**src/rtl/layer_three_dense.sv**
```systemverilog
// ============================================================================
// Module   : layer_three_dense
// Brief    : Final binary dense layer. XNOR-popcounts the 196-bit pooled map
//            against streamed per-class weight vectors and reports the argmax.
//            Optional macro LAYER3_SCORE_EN exposes the winning score.
// Revision : 1.0
// ============================================================================
`default_nettype none

module layer_three_dense #(
  parameter int NUM_CLASSES = 10,
  parameter int CHUNK_W     = 28,
  parameter int ADDR_W      = 7
) (
  input  logic                        clk,
  input  logic                        rst,
  input  logic [2:0]                  state,
  input  logic [3:0][6:0][6:0]        feature,
  output logic                        wt_req,
  output logic [ADDR_W-1:0]           wt_addr,
  input  logic [CHUNK_W-1:0]          wt_data,
  input  logic                        wt_valid,
  output logic [3:0]                  class_out,
  output logic                        done
`ifdef LAYER3_SCORE_EN
  ,
  output logic [7:0]                  best_score_out
`endif
);

  localparam int c_NBITS    = 196;
  localparam int c_NCHUNK   = c_NBITS / CHUNK_W;
  localparam int c_CHUNK_BW = (c_NCHUNK > 1) ? $clog2(c_NCHUNK) : 1;

  localparam logic [2:0]            c_S_LAYER_3  = 3'b100;
  localparam logic [c_CHUNK_BW-1:0] c_LAST_CHUNK = c_CHUNK_BW'(c_NCHUNK - 1);
  localparam logic [3:0]            c_LAST_CLASS = 4'(NUM_CLASSES - 1);

  typedef enum logic [1:0] {
    S_IDLE  = 2'd0,
    S_FETCH = 2'd1,
    S_CMP   = 2'd2,
    S_DONE  = 2'd3
  } fsm_state_t;

  fsm_state_t              r_fsm;
  fsm_state_t              w_fsm_nxt;

  logic [3:0]              r_class;
  logic [c_CHUNK_BW-1:0]   r_chunk;
  logic [7:0]              r_acc;
  logic [7:0]              r_best_score;
  logic [3:0]              r_best_class;
  logic [ADDR_W-1:0]       r_wt_addr;
  logic [3:0]              r_class_out;
  logic                    r_done;
`ifdef LAYER3_SCORE_EN
  logic [7:0]              r_best_score_out;
`endif

  logic [c_NBITS-1:0]      w_flat;
  logic [CHUNK_W-1:0]      w_chunk_bits;
  logic [CHUNK_W-1:0]      w_match;
  logic [7:0]              w_pop;
  logic                    w_active;
  logic                    w_xfer;
  logic                    w_last_chunk;
  logic                    w_last_class;
  logic                    w_take;
  logic                    w_req;

  // Packed [f][r][c] ordering already places feature[f][r][c] at f*49+r*7+c.
  assign w_flat = feature;

  always_comb begin
    w_chunk_bits = w_flat[int'(r_chunk) * CHUNK_W +: CHUNK_W];
    w_match      = ~(w_chunk_bits ^ wt_data);
    w_pop        = '0;
    for (int j = 0; j < CHUNK_W; j++) begin
      w_pop = w_pop + 8'(w_match[j]);
    end
  end

  assign w_active     = (state == c_S_LAYER_3);
  assign w_last_chunk = (r_chunk == c_LAST_CHUNK);
  assign w_last_class = (r_class == c_LAST_CLASS);
  // Strict compare so ties keep the earlier (lower) class.
  assign w_take       = (r_class == 4'd0) || (r_acc > r_best_score);
  assign w_xfer       = w_req && wt_valid;

  always_ff @(posedge clk) begin
    if (rst) begin
      r_fsm <= S_IDLE;
    end else begin
      r_fsm <= w_fsm_nxt;
    end
  end

  always_comb begin
    w_fsm_nxt = r_fsm;
    w_req     = 1'b0;
    case (r_fsm)
      S_IDLE: begin
        if (w_active) begin
          w_fsm_nxt = S_FETCH;
        end
      end
      S_FETCH: begin
        w_req = w_active;
        if (!w_active) begin
          w_fsm_nxt = S_IDLE;
        end else if (w_xfer && w_last_chunk) begin
          w_fsm_nxt = S_CMP;
        end
      end
      S_CMP: begin
        if (!w_active) begin
          w_fsm_nxt = S_IDLE;
        end else if (w_last_class) begin
          w_fsm_nxt = S_DONE;
        end else begin
          w_fsm_nxt = S_FETCH;
        end
      end
      S_DONE: begin
        w_fsm_nxt = S_DONE;
      end
      default: begin
        w_fsm_nxt = S_IDLE;
      end
    endcase
  end

  always_ff @(posedge clk) begin
    if (rst) begin
      r_class          <= '0;
      r_chunk          <= '0;
      r_acc            <= '0;
      r_best_score     <= '0;
      r_best_class     <= '0;
      r_wt_addr        <= '0;
      r_class_out      <= '0;
      r_done           <= 1'b0;
`ifdef LAYER3_SCORE_EN
      r_best_score_out <= '0;
`endif
    end else begin
      case (r_fsm)
        S_IDLE: begin
          if (w_active) begin
            r_class   <= '0;
            r_chunk   <= '0;
            r_acc     <= '0;
            r_wt_addr <= '0;
          end
        end
        S_FETCH: begin
          if (!w_active) begin
            r_class   <= '0;
            r_chunk   <= '0;
            r_acc     <= '0;
            r_wt_addr <= '0;
          end else if (w_xfer) begin
            r_acc <= r_acc + w_pop;
            // Address stays on the last word of the class until CMP moves on.
            if (!w_last_chunk) begin
              r_chunk   <= r_chunk + 1'b1;
              r_wt_addr <= r_wt_addr + 1'b1;
            end
          end
        end
        S_CMP: begin
          if (!w_active) begin
            r_class   <= '0;
            r_chunk   <= '0;
            r_acc     <= '0;
            r_wt_addr <= '0;
          end else begin
            if (w_take) begin
              r_best_score <= r_acc;
              r_best_class <= r_class;
            end
            if (w_last_class) begin
              r_class_out      <= w_take ? r_class : r_best_class;
              r_done           <= 1'b1;
`ifdef LAYER3_SCORE_EN
              r_best_score_out <= w_take ? r_acc : r_best_score;
`endif
            end else begin
              r_class   <= r_class + 4'd1;
              r_chunk   <= '0;
              r_acc     <= '0;
              r_wt_addr <= r_wt_addr + 1'b1;
            end
          end
        end
        default: begin
        end
      endcase
    end
  end

  assign wt_req    = w_req;
  assign wt_addr   = r_wt_addr;
  assign class_out = r_class_out;
  assign done      = r_done;
`ifdef LAYER3_SCORE_EN
  assign best_score_out = r_best_score_out;
`endif

endmodule

`default_nettype wire

```
**config.mk**
```make
export PLATFORM = asap7
export DESIGN_NAME = layer_three_dense
export DESIGN_NICKNAME = d
export VERILOG_FILES = /design/src/rtl/layer_three_dense.sv
export SDC_FILE = /design/constraint.sdc
export NUM_CORES = 1
export LEC_CHECK = 0
export ABC_AREA = 1
export BUFFER_PORTS_ARGS = -buffer_cell BUFx3_ASAP7_75t_R
export CAP_MARGIN = 10
export CORE_MARGIN = 1
export CORE_UTILIZATION = 56
export CORNER = TC
export CTS_CLUSTER_DIAMETER = 10
export CTS_CLUSTER_SIZE = 24
export DETAILED_ROUTE_END_ITERATION = 16
export PLACE_DENSITY = 0.95
export SYNTH_ARGS = -nofsm -noshare
export SYNTH_HDL_FRONTEND = slang
export SYNTH_SLANG_ARGS = --single-unit
```
**constraint.sdc**
```tcl
# times in ps, capacitances in fF
create_clock -name clk -period 1570 [get_ports clk]
set_clock_uncertainty 10 [all_clocks]
set_input_delay 157 -clock clk [delete_from_list [all_inputs] [get_ports clk]]
set_output_delay 157 -clock clk [all_outputs]
set_load 1 [all_outputs]
```
==> impl_results.md, run 1 <==
- Status: complete, no violations
- CTS tree: done
- Initial core utilization: 57.0%
- Nets: 1165
- Vias: 7370
- Layout area overhead: 26.5%
- Chip height: 14.0 um
- HP Class: reg -> reg
- Switch share: 54.2%
- Clock share of power: 7.0%
- # Max-Cap Violations: 0
- Largest net degree at the start of global routing: 74
- Mapped cell area: 80.8 sq um
- Post-route cell area: 102 sq um
- CTS Buffer Depth: 2
- Die W: 14.0 um
- DPL Wire Length: 1860 um
- Slew HR: 17.5%
- Core area: 142 sq um
- Cells on Worst Hold Path: 1
- CP dominant cell by count: FAx1
- R2R Path Start: r_chunk[0]$_SDFFE_PP0P_
- # diodes: 0
- Levels on crit path: 23
- WL final: 2150 um
- Pins Over Slew Limit: 0
- Hold WS: 55.7 ps
- Sw Pwr: 152 uW
- Number of buffers created by CTS: 5
- RSZ-0062 raised after global routing: false
- Grt ovf: 0
- CTS root buffer: BUFx4
- Worst EP required: 1606 ps
- Residual DRC: 0
- WL M2: 650 um
- IO Port Bufs: 242
- Post-route minimum period: 1193 ps
- Critical-path top delay cell: NOR2x1
- DRT antenna net count: 0
- Number of global-route vias before repair: 6918
- Critical path buffer and inverter count: 5
- Gate power share: 81.7%
- Final Cycle Share: 76.0%
- Clk slew on worst S/H paths: 24 ps
- Worst-path fanout max: 73
- Post-Synthesis Cells: 707
- Fillers: 702
- Worst-path cell chain: BUFx3 > INVx3 > NOR2x1 > AO22x1 > OA21x2 > AO221x1 > XOR2x2 > FAx1 > FAx1 > FAx1 > FAx1 > INVx1 > FAx1 > INVx1 > FAx1 > INVx1 > NAND3x1 > OAI21x1 > AOI21x1 > NOR2x2 > OAI21x1 > OAI21x1 > NOR2x2
- Endpoints failing hold: 0
- Violation count after the first detailed-route iteration: 183
- Register area share after synthesis: 14.8%
- First-pass GRT wire length: 3330 um
- WHS Endpoint: r_class[1]$_SDFFE_PP0P_
- Num Clock Sinks: 41
- Multi-input logic area: 61.0 sq um
- Flop2flop setup slack: 377 ps
- GPL Wtd Cong: 0.596
- Mean Syn Cell Area: 0.114 sq um
- DR WL M4: 373 um
- CP Class: reg -> reg
- Max incr delay on CP: 111 ps
- Avg WL per Cell: 2.14 um
- Startpoint types: flop
- Die area: 196 sq um
- Setup bufs post-CTS: 0
- Worst EP arrival: 1229 ps
- Crit. End Element: flop
- H-Tree Depth: 2
- CTS Hold Buffers Added: 0
- Skew-Pair Late Insertion Delay: 57 ps
- FP Rows: 44
- DR WL M3: 942 um
- Leak: 99.6 nW
- Hold_sp: r_class[1]$_SDFFE_PP0P_
- Slew @ Worst Pin: 264 ps
- Max VDD drop: 0.00152 V
- Syn nets: 957
- RR Endpoint: r_acc[7]$_SDFFE_PP0P_
- Register area: 12.0 sq um
- Post-CTS Resized: 0
- Unique cell type count in the Yosys netlist: 35
- Flop pwr share: 11.2%
- Total number of yosys warnings: 1
- Ys flop type: DFFHQNx1
- Internal Power: 128 uW
- Cell family with most CP delay: adder cells
- Uppermost layer routed: M6
- Final setup TNS: 0 ps
- PwrDens: 2740 nW/um^2
- Total track usage: 13.1%
- Post-synthesis async set-or-reset flop share: 0%
- DR vias/cell: 7.34
- Share of cells above drive strength 1: 53.8%
- Fmax achieved: 838 MHz
- Setup violations, final: 0
- I/O pins: 243
- Tot Pwr: 280 uW
- Pre-antenna DRT Iters: 4
- Reg2reg path depth: 23
- Synth Register Bits: 41
- DP Area: 101 sq um
[cells in the mapped netlist (22+ instances only)]
cell type | number | area, sq um
AO21x1 | 23 | 2.01
XOR2x2 | 22 | 3.53
OA21x2 | 153 | 15.6
BUFx2 | 35 | 2.55
AO221x1 | 26 | 3.79
AO22x1 | 27 | 3.54
INVx1 | 89 | 3.89
NAND2x1 | 33 | 2.89
AOI21x1 | 51 | 5.95
OAI21x1 | 34 | 3.97
DFFHQNx1 | 41 | 12.0
NOR2x1 | 43 | 3.76
[area by class of cell]
class | instances | share of cell area, %
well taps | 88 | 2.51
clock inverters | 1 | 0.114
repair buffers | 244 | 20.9
multi-input cells | 527 | 59.7
clock buffers | 7 | 0.728
inverters | 96 | 4.29
flip-flops and latches | 41 | 11.7
[per-layer routing]
metal | track usage, % | up-vias
M7 | 0 | -
M6 | 0 | 0
M5 | 5.20 | 2
M4 | 7.83 | 197
M3 | 24.3 | 661
M2 | 27.4 | 3713
M1 | - | 2797
[logic make-up (layout without fill, tap and decap cells)]
kind of cell	Yosys count	count (layout)	share of synthesized area, %
simple gates	147	147	18.2
flops	41	41	14.8
buf+inv	139	348	9.64
xor+xnor	41	41	8.14
fa+ha+maj	20	20	5.05
compound gates	319	319	44.2
[layout by cell type (no fill, tap or decap), types with 7 or more instances in the layout]
cell type	instances
AO21x1	23
AND3x1	11
XNOR2x2	19
OAI21x1	34
OA21x2	153
DFFHQNx1	39
XOR2x2	22
FAx1	20
NOR2x1	43
NAND2x1	33
OR3x1	7
AOI21x1	51
AO221x1	26
NAND3x1	8
AO22x1	27
INVx1	89
AND2x2	19
BUFx3	244
[worst register-to-register path: stages, from the launching register on]
cell and delay [ps]:
DFFHQNx2 60, BUFx3 68, INVx3 108, NOR2x1 113
AO22x1 61, OA21x2 25, AO221x1 32, XOR2x2 31
FAx1 85, FAx1 86, FAx1 86, FAx1 58
INVx1 20, FAx1 43, INVx1 19, FAx1 83
INVx1 33, NAND3x1 34, OAI21x1 25, AOI21x1 31
NOR2x2 22, OAI21x1 21, OAI21x1 17, NOR2x2 12
[how the worst max path moves through the flow]
stage	startpoint	end	slack, ps
after floorplan	r_chunk[0]$_SDFFE_PP0P_	r_acc[7]$_SDFFE_PP0P_	599
after global placement	r_chunk[0]$_SDFFE_PP0P_	r_acc[7]$_SDFFE_PP0P_	390
after detailed placement	r_chunk[0]$_SDFFE_PP0P_	r_acc[7]$_SDFFE_PP0P_	365
after CTS	r_chunk[0]$_SDFFE_PP0P_	r_acc[7]$_SDFFE_PP0P_	366
after global routing	r_chunk[0]$_SDFFE_PP0P_	r_acc[7]$_SDFFE_PP0P_	317
final	r_chunk[0]$_SDFFE_PP0P_	r_acc[7]$_SDFFE_PP0P_	377
[state kept, by name (all words and copies together), names as in the netlist]
register and cells:
class_out 4, done 1, r_acc 8, r_best_class 4
r_best_score 8, r_chunk 3, r_class 4, r_fsm 2
wt_addr 7
[per-stage QoR]
step | utilization (%) | setup WS [ps] | std cells
2_1_floorplan | - | 599 | 707
3_3_place_gp | 71.5 | 390 | 996
3_5_place_dp | 71.5 | 365 | 996
4_1_cts | 72.1 | 366 | 1004
5_1_grt | 72.1 | 317 | 1004
6_report | 72.1 | 377 | 1004
[power groups by stage]
stage | clock, mW | combinational [mW] | sequential (mW)
2_1_floorplan | 0 | 0.199 | 0.0327
6_report | 0.0197 | 0.229 | 0.0314
3_3_place_gp | 0 | 0.223 | 0.0327
3_5_place_dp | 0 | 0.228 | 0.0327
5_1_grt | 0.0206 | 0.241 | 0.0314
4_1_cts | 0.0196 | 0.228 | 0.0314
Note: power is estimated with default switching activity, not from simulation.
==> run 2: changes to the inputs <==
--- a/config.mk
+++ b/config.mk
@@ -5,16 +5,16 @@
 export SDC_FILE = /design/constraint.sdc
 export NUM_CORES = 1
 export LEC_CHECK = 0
-export ABC_AREA = 1
+export ABC_AREA = 0
 export BUFFER_PORTS_ARGS = -buffer_cell BUFx3_ASAP7_75t_R
 export CAP_MARGIN = 10
 export CORE_MARGIN = 1
-export CORE_UTILIZATION = 56
+export CORE_UTILIZATION = 51
 export CORNER = TC
 export CTS_CLUSTER_DIAMETER = 10
 export CTS_CLUSTER_SIZE = 24
 export DETAILED_ROUTE_END_ITERATION = 16
-export PLACE_DENSITY = 0.95
+export PLACE_DENSITY = 0.91
 export SYNTH_ARGS = -nofsm -noshare
 export SYNTH_HDL_FRONTEND = slang
 export SYNTH_SLANG_ARGS = --single-unit
==> constraint.sdc (replaced) <==
# times in ps, capacitances in fF
create_clock -name clk -period 1220 [get_ports clk]
set_clock_uncertainty 10 [all_clocks]
set_input_delay 122 -clock clk [delete_from_list [all_inputs] [get_ports clk]]
set_output_delay 122 -clock clk [all_outputs]
set_load 1 [all_outputs]
==> run 2 against run 1 <==
- sequential share of layout area grew 0.41 points
- sequential power is 35% higher
- count of clock-buffer cells in the layout decreased by 2
- register-to-register slack got worse by 180 ps
- clock power increased by 20%
- combinational power increased by 25%
- power increased by 26%
- largest cell class unchanged
==> impl_results.md, run 2 <==
- Status: complete, no violations
- Top cell type's share of synthesized area: 15.5% (-3.9 points)
- Setup bufs post-CTS: 0 (unchanged)
- Register area share after synthesis: 15.5% (+0.66 points)
- Fmax achieved: 973 MHz (+16%)
- Largest cells by area after synthesis: DFFHQNx1 (15%), AO21x1 (11%), XNOR2x2 (10%)
- Num Clock Sinks: 41 (unchanged)
- M3 Resource Use GR: 22.3% (-1.9 points)
- Nets: 1151 (-1.2%)
- # Max-Cap Violations: 0 (unchanged)
- Max incr delay on CP: 80 ps (-31 ps)
- Grt M4 use: 6.98% (-0.85 points)
- Cell family with most CP delay: adder cells
- Initial core utilization: 51.9% (-5.0 points)
- Largest area contributor in the netlist: DFFHQNx1
- Pre-antenna DRT Iters: 4 (unchanged)
- Mean Syn Cell Area: 0.111 sq um (-2.6%)
- Skew-Pair Late Insertion Delay: 58 ps (about the same)
- WL M2: 607 um (-6.6%)
- Fin worst setup slack: 192 ps (-185 ps)
- Cell Count, Final, Fillers Out: 992 (-1.2%)
- DRT antenna net count: 0 (unchanged)
- Worst EP required: 1264 ps (-342 ps)
- Total number of yosys warnings: 1 (unchanged)
- Share of cells above drive strength 1: 56.7% (+2.8 points)
- GPL Wtd Cong: 0.568 (-4.6%)
- Largest net degree at the start of global routing: 107 (+45%)
- Post-route minimum period: 1028 ps (-165 ps)
- Top-count cell post-synth: AO21x1
- CP Class: reg -> reg
- DPL Wire Length: 1610 um (-13%)
- IO Port Bufs: 242 (unchanged)
- CTS root buffer: BUFx4
- CTS Buffer Depth: 2 (unchanged)
- Top cells by count, synth: AO21x1 (96), AND2x2 (80), INVx1 (79), OA211x2 (56), XNOR2x2 (49)
- Chip height: 14.3 um (+2.2%)
- Residual DRC: 0 (unchanged)
- Ys flop type: DFFHQNx1
- Pins Over Slew Limit: 0 (unchanged)
- Syn nets: 945 (-1.3%)
- Total track usage: 11.4% (-1.7 points)
- WL final: 1970 um (-8.7%)
- Core area: 149 sq um (+5.0%)
- GR Util M2: 21.3% (-6.1 points)
- Leak: 91.1 nW (-8.6%)
- Vias: 6939 (-5.8%)
- I/O pins: 243 (unchanged)
- CTS Hold Buffers Added: 0 (unchanged)
- PwrDens: 3570 nW/um^2 (+31%)
- Worst EP arrival: 1072 ps (-157 ps)
- H-Tree Depth: 2 (unchanged)
- First-pass GRT wire length: 3110 um (-6.5%)
- Setup violations, final: 0 (unchanged)
- Commonest non-fill, non-tap cell in the layout: BUFx3
- DR WL M4: 286 um (-23%)
- Final setup TNS: 0 ps (unchanged)
- FP Rows: 45 (+2.3%)
- CP dominant cell by count: FAx1
- Die area: 205 sq um (+4.4%)
- Register area: 12.0 sq um (unchanged)
- Worst-path cell chain: BUFx6f > INVx2 > BUFx3 > AO21x1 > OR2x2 > OA211x2 > AO21x1 > XNOR2x2 > FAx1 > INVx1 > FAx1 > INVx1 > FAx1 > INVx1 > FAx1 > INVx1 > FAx1 > INVx1 > FAx1 > MAJx2 > MAJx2 > OA22x2 > OA211x2 > AO221x1
- Worst-path fanout max: 106 (+45%)
- Mapped cell area: 77.4 sq um (-4.2%)
- Flop2flop setup slack: 192 ps (-185 ps)
- Number of buffers created by CTS: 5 (unchanged)
- Slew @ Worst Pin: 223 ps (-40.9 ps)
- GRT busiest layer: M3
- Endpoints failing hold: 0 (unchanged)
- # diodes: 0 (unchanged)
- Pre-CTS setup slack: 211 ps (-154 ps)
- Crit. End Element: flop
- Unique cell type count in the Yosys netlist: 40 (+14%)
- Avg WL per Cell: 1.98 um (-7.6%)
- Clk slew on worst S/H paths: 28 ps (+4 ps)
- Post-CTS Resized: 0 (unchanged)
- RSZ-0062 raised after global routing: false
- Layout area overhead: 27.6%
- Post-Synthesis Cells: 695 (-1.7%)
- Final Cycle Share: 84.2% (+8.2 points)
- Multi-input logic area: 58.2 sq um (-4.7%)
- Grt ovf: 0 (unchanged)
- Post-synthesis async set-or-reset flop share: 0% (unchanged)
- CTS tree: done
- Max VDD drop: 0.00245 V (+61%)
- Critical path buffer and inverter count: 8 (+3)
- Startpoint types: flop
- Fillers: 796 (+13%)
- Number of global-route vias before repair: 6777 (-2.0%)
- Violation count after the first detailed-route iteration: 218 (+19%)
- Critical-path top delay cell: INVx2
- Slew HR: 30.2% (+13 points)
- Synth Register Bits: 41 (unchanged)
- DR vias/cell: 6.99 (-4.7%)
- DR WL M3: 917 um (-2.7%)
- Highest-count cells in the layout ignoring fill and taps: BUFx3 (245), AO21x1 (96), AND2x2 (80), INVx1 (79), OA211x2 (56)
- Placed Instances: 984 (-1.2%)
- HP Class: reg -> reg
- Die W: 14.3 um (+2.2%)
run 2: cell count changes after synthesis, sizes merged, moves of 18 or more:
| cell | before | now |
|---|---|---|
| OA21 | 153 | 22 |
| NOR2 | 47 | 9 |
| OR2 | 5 | 29 |
| AO21 | 23 | 96 |
| OR3 | 7 | 34 |
| AND2 | 22 | 82 |
| OA211 | 0 | 56 |
| XNOR2 | 19 | 52 |
| XOR2 | 22 | 4 |
| OAI21 | 34 | 12 |
| AOI21 | 51 | 2 |
| AO221 | 26 | 1 |
run 2: final cells by class:
type | instances | share of cell area, %
multi-input combinational | 526 | 58.9
timing repair buffer | 246 | 21.9
sequential | 41 | 12.1
inverter | 81 | 3.63
tap | 90 | 2.66
clock buffer | 5 | 0.517
clock inverter | 3 | 0.266
run 2: worst paths after layout:
check | from | to | cells after the start
setup / recovery | r_chunk[1]$_SDFFE_PP0P_ | r_acc[6]$_SDFFE_PP0P_ | 24
hold / removal | class_out[3]$_SDFFE_PP0P_ | class_out[3]$_SDFFE_PP0P_ | 1
setup reg to reg | r_chunk[1]$_SDFFE_PP0P_ | r_acc[6]$_SDFFE_PP0P_ | 24
hold reg to reg | class_out[3]$_SDFFE_PP0P_ | class_out[3]$_SDFFE_PP0P_ | 1
run 2: kinds of logic (layout without fill, tap and decap cells):
family,count (synthesis),in the layout,share of synthesized area [%]
buf+inv,128,335,9.37
fa+ha+maj,26,26,6.29
compound gates,231,231,32.3
xor+xnor,56,56,11.7
simple gates,213,213,24.9
flops,41,41,15.5
run 2: power breakdown:
group	switching, mW	internal (mW)
combinational	0.124	0.162
sequential	0.00146	0.0410
clock	0.0148	0.00873
total	0.140	0.212
run 2: worst reg2reg max path, delay by kind of cell, from the launching register on:
| family | cells | stage delay [ps] |
|---|---|---|
| adders and majority gates | 8 | 362 |
| buffers and inverters | 8 | 325 |
| AOI/OAI and AO/OA | 6 | 213 |
| DFF | 1 | 60 |
| xor gates and xnor gates | 1 | 32 |
| and+or+nand+nor | 1 | 22 |
run 2: routing by layer:
metal / share of wire [%] / vias to the layer above
M7: 0 / -
M6: 0 / 0
M2: 31 / 3537
M3: 47 / 518
M1: - / 2739
M4: 15 / 145
M5: 7.9 / 0
run 2: metrics by stage:
step | power, mW | hold slack [ps] | instance area, sq um | util [%]
detailed placement | 0.331 | 49.2 | 97.9 | 65.8
floorplan | 0.298 | 46.4 | 77.4 | -
finish | 0.352 | 48.7 | 98.7 | 66.3
CTS | 0.353 | 49.8 | 98.7 | 66.3
global placement | 0.327 | 48.5 | 97.9 | 65.8
global route | 0.365 | 51.8 | 98.7 | 66.3
==> run 3: changes to the inputs <==
==> constraint.sdc (replaced) <==
# times in ps, capacitances in fF
create_clock -name clk -period 1050 [get_ports clk]
set_clock_uncertainty 10 [all_clocks]
set_input_delay 105 -clock clk [delete_from_list [all_inputs] [get_ports clk]]
set_output_delay 105 -clock clk [all_outputs]
set_load 1 [all_outputs]
==> run 3 against run 2 <==
- final cell count unchanged
- worst hold slack lost 0.99 ps
- sequential power increased by 16%
- first-iteration DRC count down 16%
- fmax is 4.2% higher
- critical path type unchanged
==> impl_results.md, run 3 (synthesis results as in run 2) <==
- Status: complete, no violations
- Commonest non-fill, non-tap cell in the layout: BUFx3
- CTS Hold Buffers Added: 0 (unchanged)
- Hold_sp: class_out[3]$_SDFFE_PP0P_
- Highest-count cells in the layout ignoring fill and taps: BUFx3 (245), AO21x1 (96), AND2x2 (80), INVx1 (79), OA211x2 (56)
- Grt ovf: 0 (unchanged)
- Crit. End Element: flop
- Clk slew on worst S/H paths: 25 ps (-3 ps)
- # diodes: 0 (unchanged)
- Endpoints failing hold: 0 (unchanged)
- Worst EP arrival: 1030 ps (-43 ps)
- RR Endpoint: r_acc[6]$_SDFFE_PP0P_
- GPL Wtd Cong: 0.584 (+2.9%)
- IO Port Bufs: 242 (unchanged)
- Fmax achieved: 1010 MHz (+4.2%)
- Cells on Worst Hold Path: 1 (unchanged)
- RSZ-0062 raised after global routing: false
- Layout area overhead: 27.7% (about the same)
- Core area: 149 sq um (unchanged)
- R2R Path Start: r_chunk[1]$_SDFFE_PP0P_
- Total track usage: 11.4% (-0.028 points)
- CP Class: reg -> reg
- Violation count after the first detailed-route iteration: 184 (-16%)
- FP Rows: 45 (unchanged)
- Pins Over Slew Limit: 0 (unchanged)
- Final setup TNS: 0 ps (unchanged)
- Max VDD drop: 0.00275 V (+12%)
- Skew-Pair Late Insertion Delay: 56 ps (-2 ps)
- Fillers: 845 (+6.2%)
- Reg2reg path depth: 21 (-13%)
- Number of buffers created by CTS: 5 (unchanged)
- Largest net degree at the start of global routing: 106 (-0.93%)
- CTS Buffer Depth: 2 (unchanged)
- Die W: 14.3 um (unchanged)
- Setup violations, final: 0 (unchanged)
- Slew @ Worst Pin: 266 ps (+42.6 ps)
- Nets: 1151 (unchanged)
- CTS tree: done
- WHS Endpoint: class_out[3]$_SDFFE_PP0P_
- Worst EP required: 1093 ps (-172 ps)
- DPL Wire Length: 1630 um (+1.1%)
- Setup bufs post-CTS: 0 (unchanged)
- Final Util: 66.3% (about the same)
- Flop2flop setup slack: 63 ps (-129 ps)
- Startpoint types: flop
- Pre-antenna DRT Iters: 4 (unchanged)
- Number of global-route vias before repair: 6700 (-1.1%)
- Vias: 6854 (-1.2%)
- HP Class: reg -> reg
- Avg WL per Cell: 1.95 um (-1.4%)
- Leak: 91.2 nW (+0.17%)
- # Max-Cap Violations: 0 (unchanged)
- WL final: 1940 um (-1.4%)
- DRT antenna net count: 0 (unchanged)
- Tot Pwr: 410 uW (+16%)
- Initial core utilization: 51.9% (unchanged)
- Num Clock Sinks: 41 (unchanged)
- Chip height: 14.3 um (unchanged)
- First-pass GRT wire length: 3110 um (-0.13%)
- I/O pins: 243 (unchanged)
- Share of cells above drive strength 1: 56.7% (unchanged)
- Post-CTS Resized: 0 (unchanged)
- H-Tree Depth: 2 (unchanged)
- Die area: 205 sq um (unchanged)
- Post-route minimum period: 987 ps (-41.0 ps)
- CTS root buffer: BUFx4
- Worst-path fanout max: 105 (-0.94%)
- Residual DRC: 0 (unchanged)
- PwrDens: 4150 nW/um^2 (+16%)
- DR vias/cell: 6.91 (-1.2%)
- Final Cycle Share: 94.0% (+9.7 points)
- Slew HR: 16.9% (-13 points)
## run 3: metal layers
layer	vias up	track usage (%)	wire, um	share of wire (%)
M7	-	0	0	0
M6	0	0	0	0
M5	2	5.46	153	7.9
M4	146	6.86	282	15
M3	483	22.0	905	47
M2	3486	21.7	597	31
M1	2737	-	-	-
## run 3: area by class of cell
cell class | count | area, sq um | share of cell area (%)
Clock buffer | 6 | 0.714 | 0.723
Tap cell | 90 | 2.62 | 2.66
Multi-Input combinational cell | 526 | 58.2 | 58.9
Sequential cell | 41 | 12.0 | 12.1
Clock inverter | 2 | 0.146 | 0.148
Inverter | 81 | 3.59 | 3.63
Timing Repair Buffer | 246 | 21.6 | 21.8
## run 3: metrics by stage
step           area, sq um  cells  setup WS [ps]  hold slack, ps
4_1_cts               98.8    992           89.0            48.8
3_5_place_dp          97.9    984           95.1            48.1
6_report              98.8    992           63.2            47.7
2_1_floorplan         77.4    695            151            46.4
5_1_grt               98.8    992           50.8            49.8
3_3_place_gp          97.9    984            111            48.9
## run 3: critical path: stages, from the launching register on
cell and delay (ps):
DFFHQNx2 68, BUFx6f 35, AND2x2 60, AO21x1 23
OR2x2 23, OA211x2 34, AO21x1 24, XNOR2x2 30
FAx1 52, INVx1 19, FAx1 68, FAx1 82
FAx1 58, INVx1 21, FAx1 39, INVx1 19
FAx1 72, MAJx2 44, MAJx2 35, OA22x2 38
OA211x2 35, AO221x1 30
## run 3: report_power, final
group	internal (mW)	leakage [nW]	total (mW)	switching [mW]
Clock	0.0134	1.06	0.0293	0.0159
Combinational	0.189	81.1	0.332	0.143
Sequential	0.0476	9.10	0.0493	0.00167
## run 3: how the worst max path moves through the flow
stage | from | to | slack [ps] | cells past startpoint
2_1_floorplan | r_chunk[1]$_SDFFE_PP0P_ | r_acc[3]$_SDFFE_PP0P_ | 151 | 22
3_3_place_gp | r_chunk[0]$_SDFFE_PP0P_ | r_acc[6]$_SDFFE_PP0P_ | 111 | 18
3_5_place_dp | r_chunk[0]$_SDFFE_PP0P_ | r_acc[6]$_SDFFE_PP0P_ | 95 | 19
4_1_cts | r_chunk[0]$_SDFFE_PP0P_ | r_acc[6]$_SDFFE_PP0P_ | 89 | 19
5_1_grt | r_chunk[1]$_SDFFE_PP0P_ | r_acc[6]$_SDFFE_PP0P_ | 51 | 21
6_report | r_chunk[1]$_SDFFE_PP0P_ | r_acc[6]$_SDFFE_PP0P_ | 63 | 21
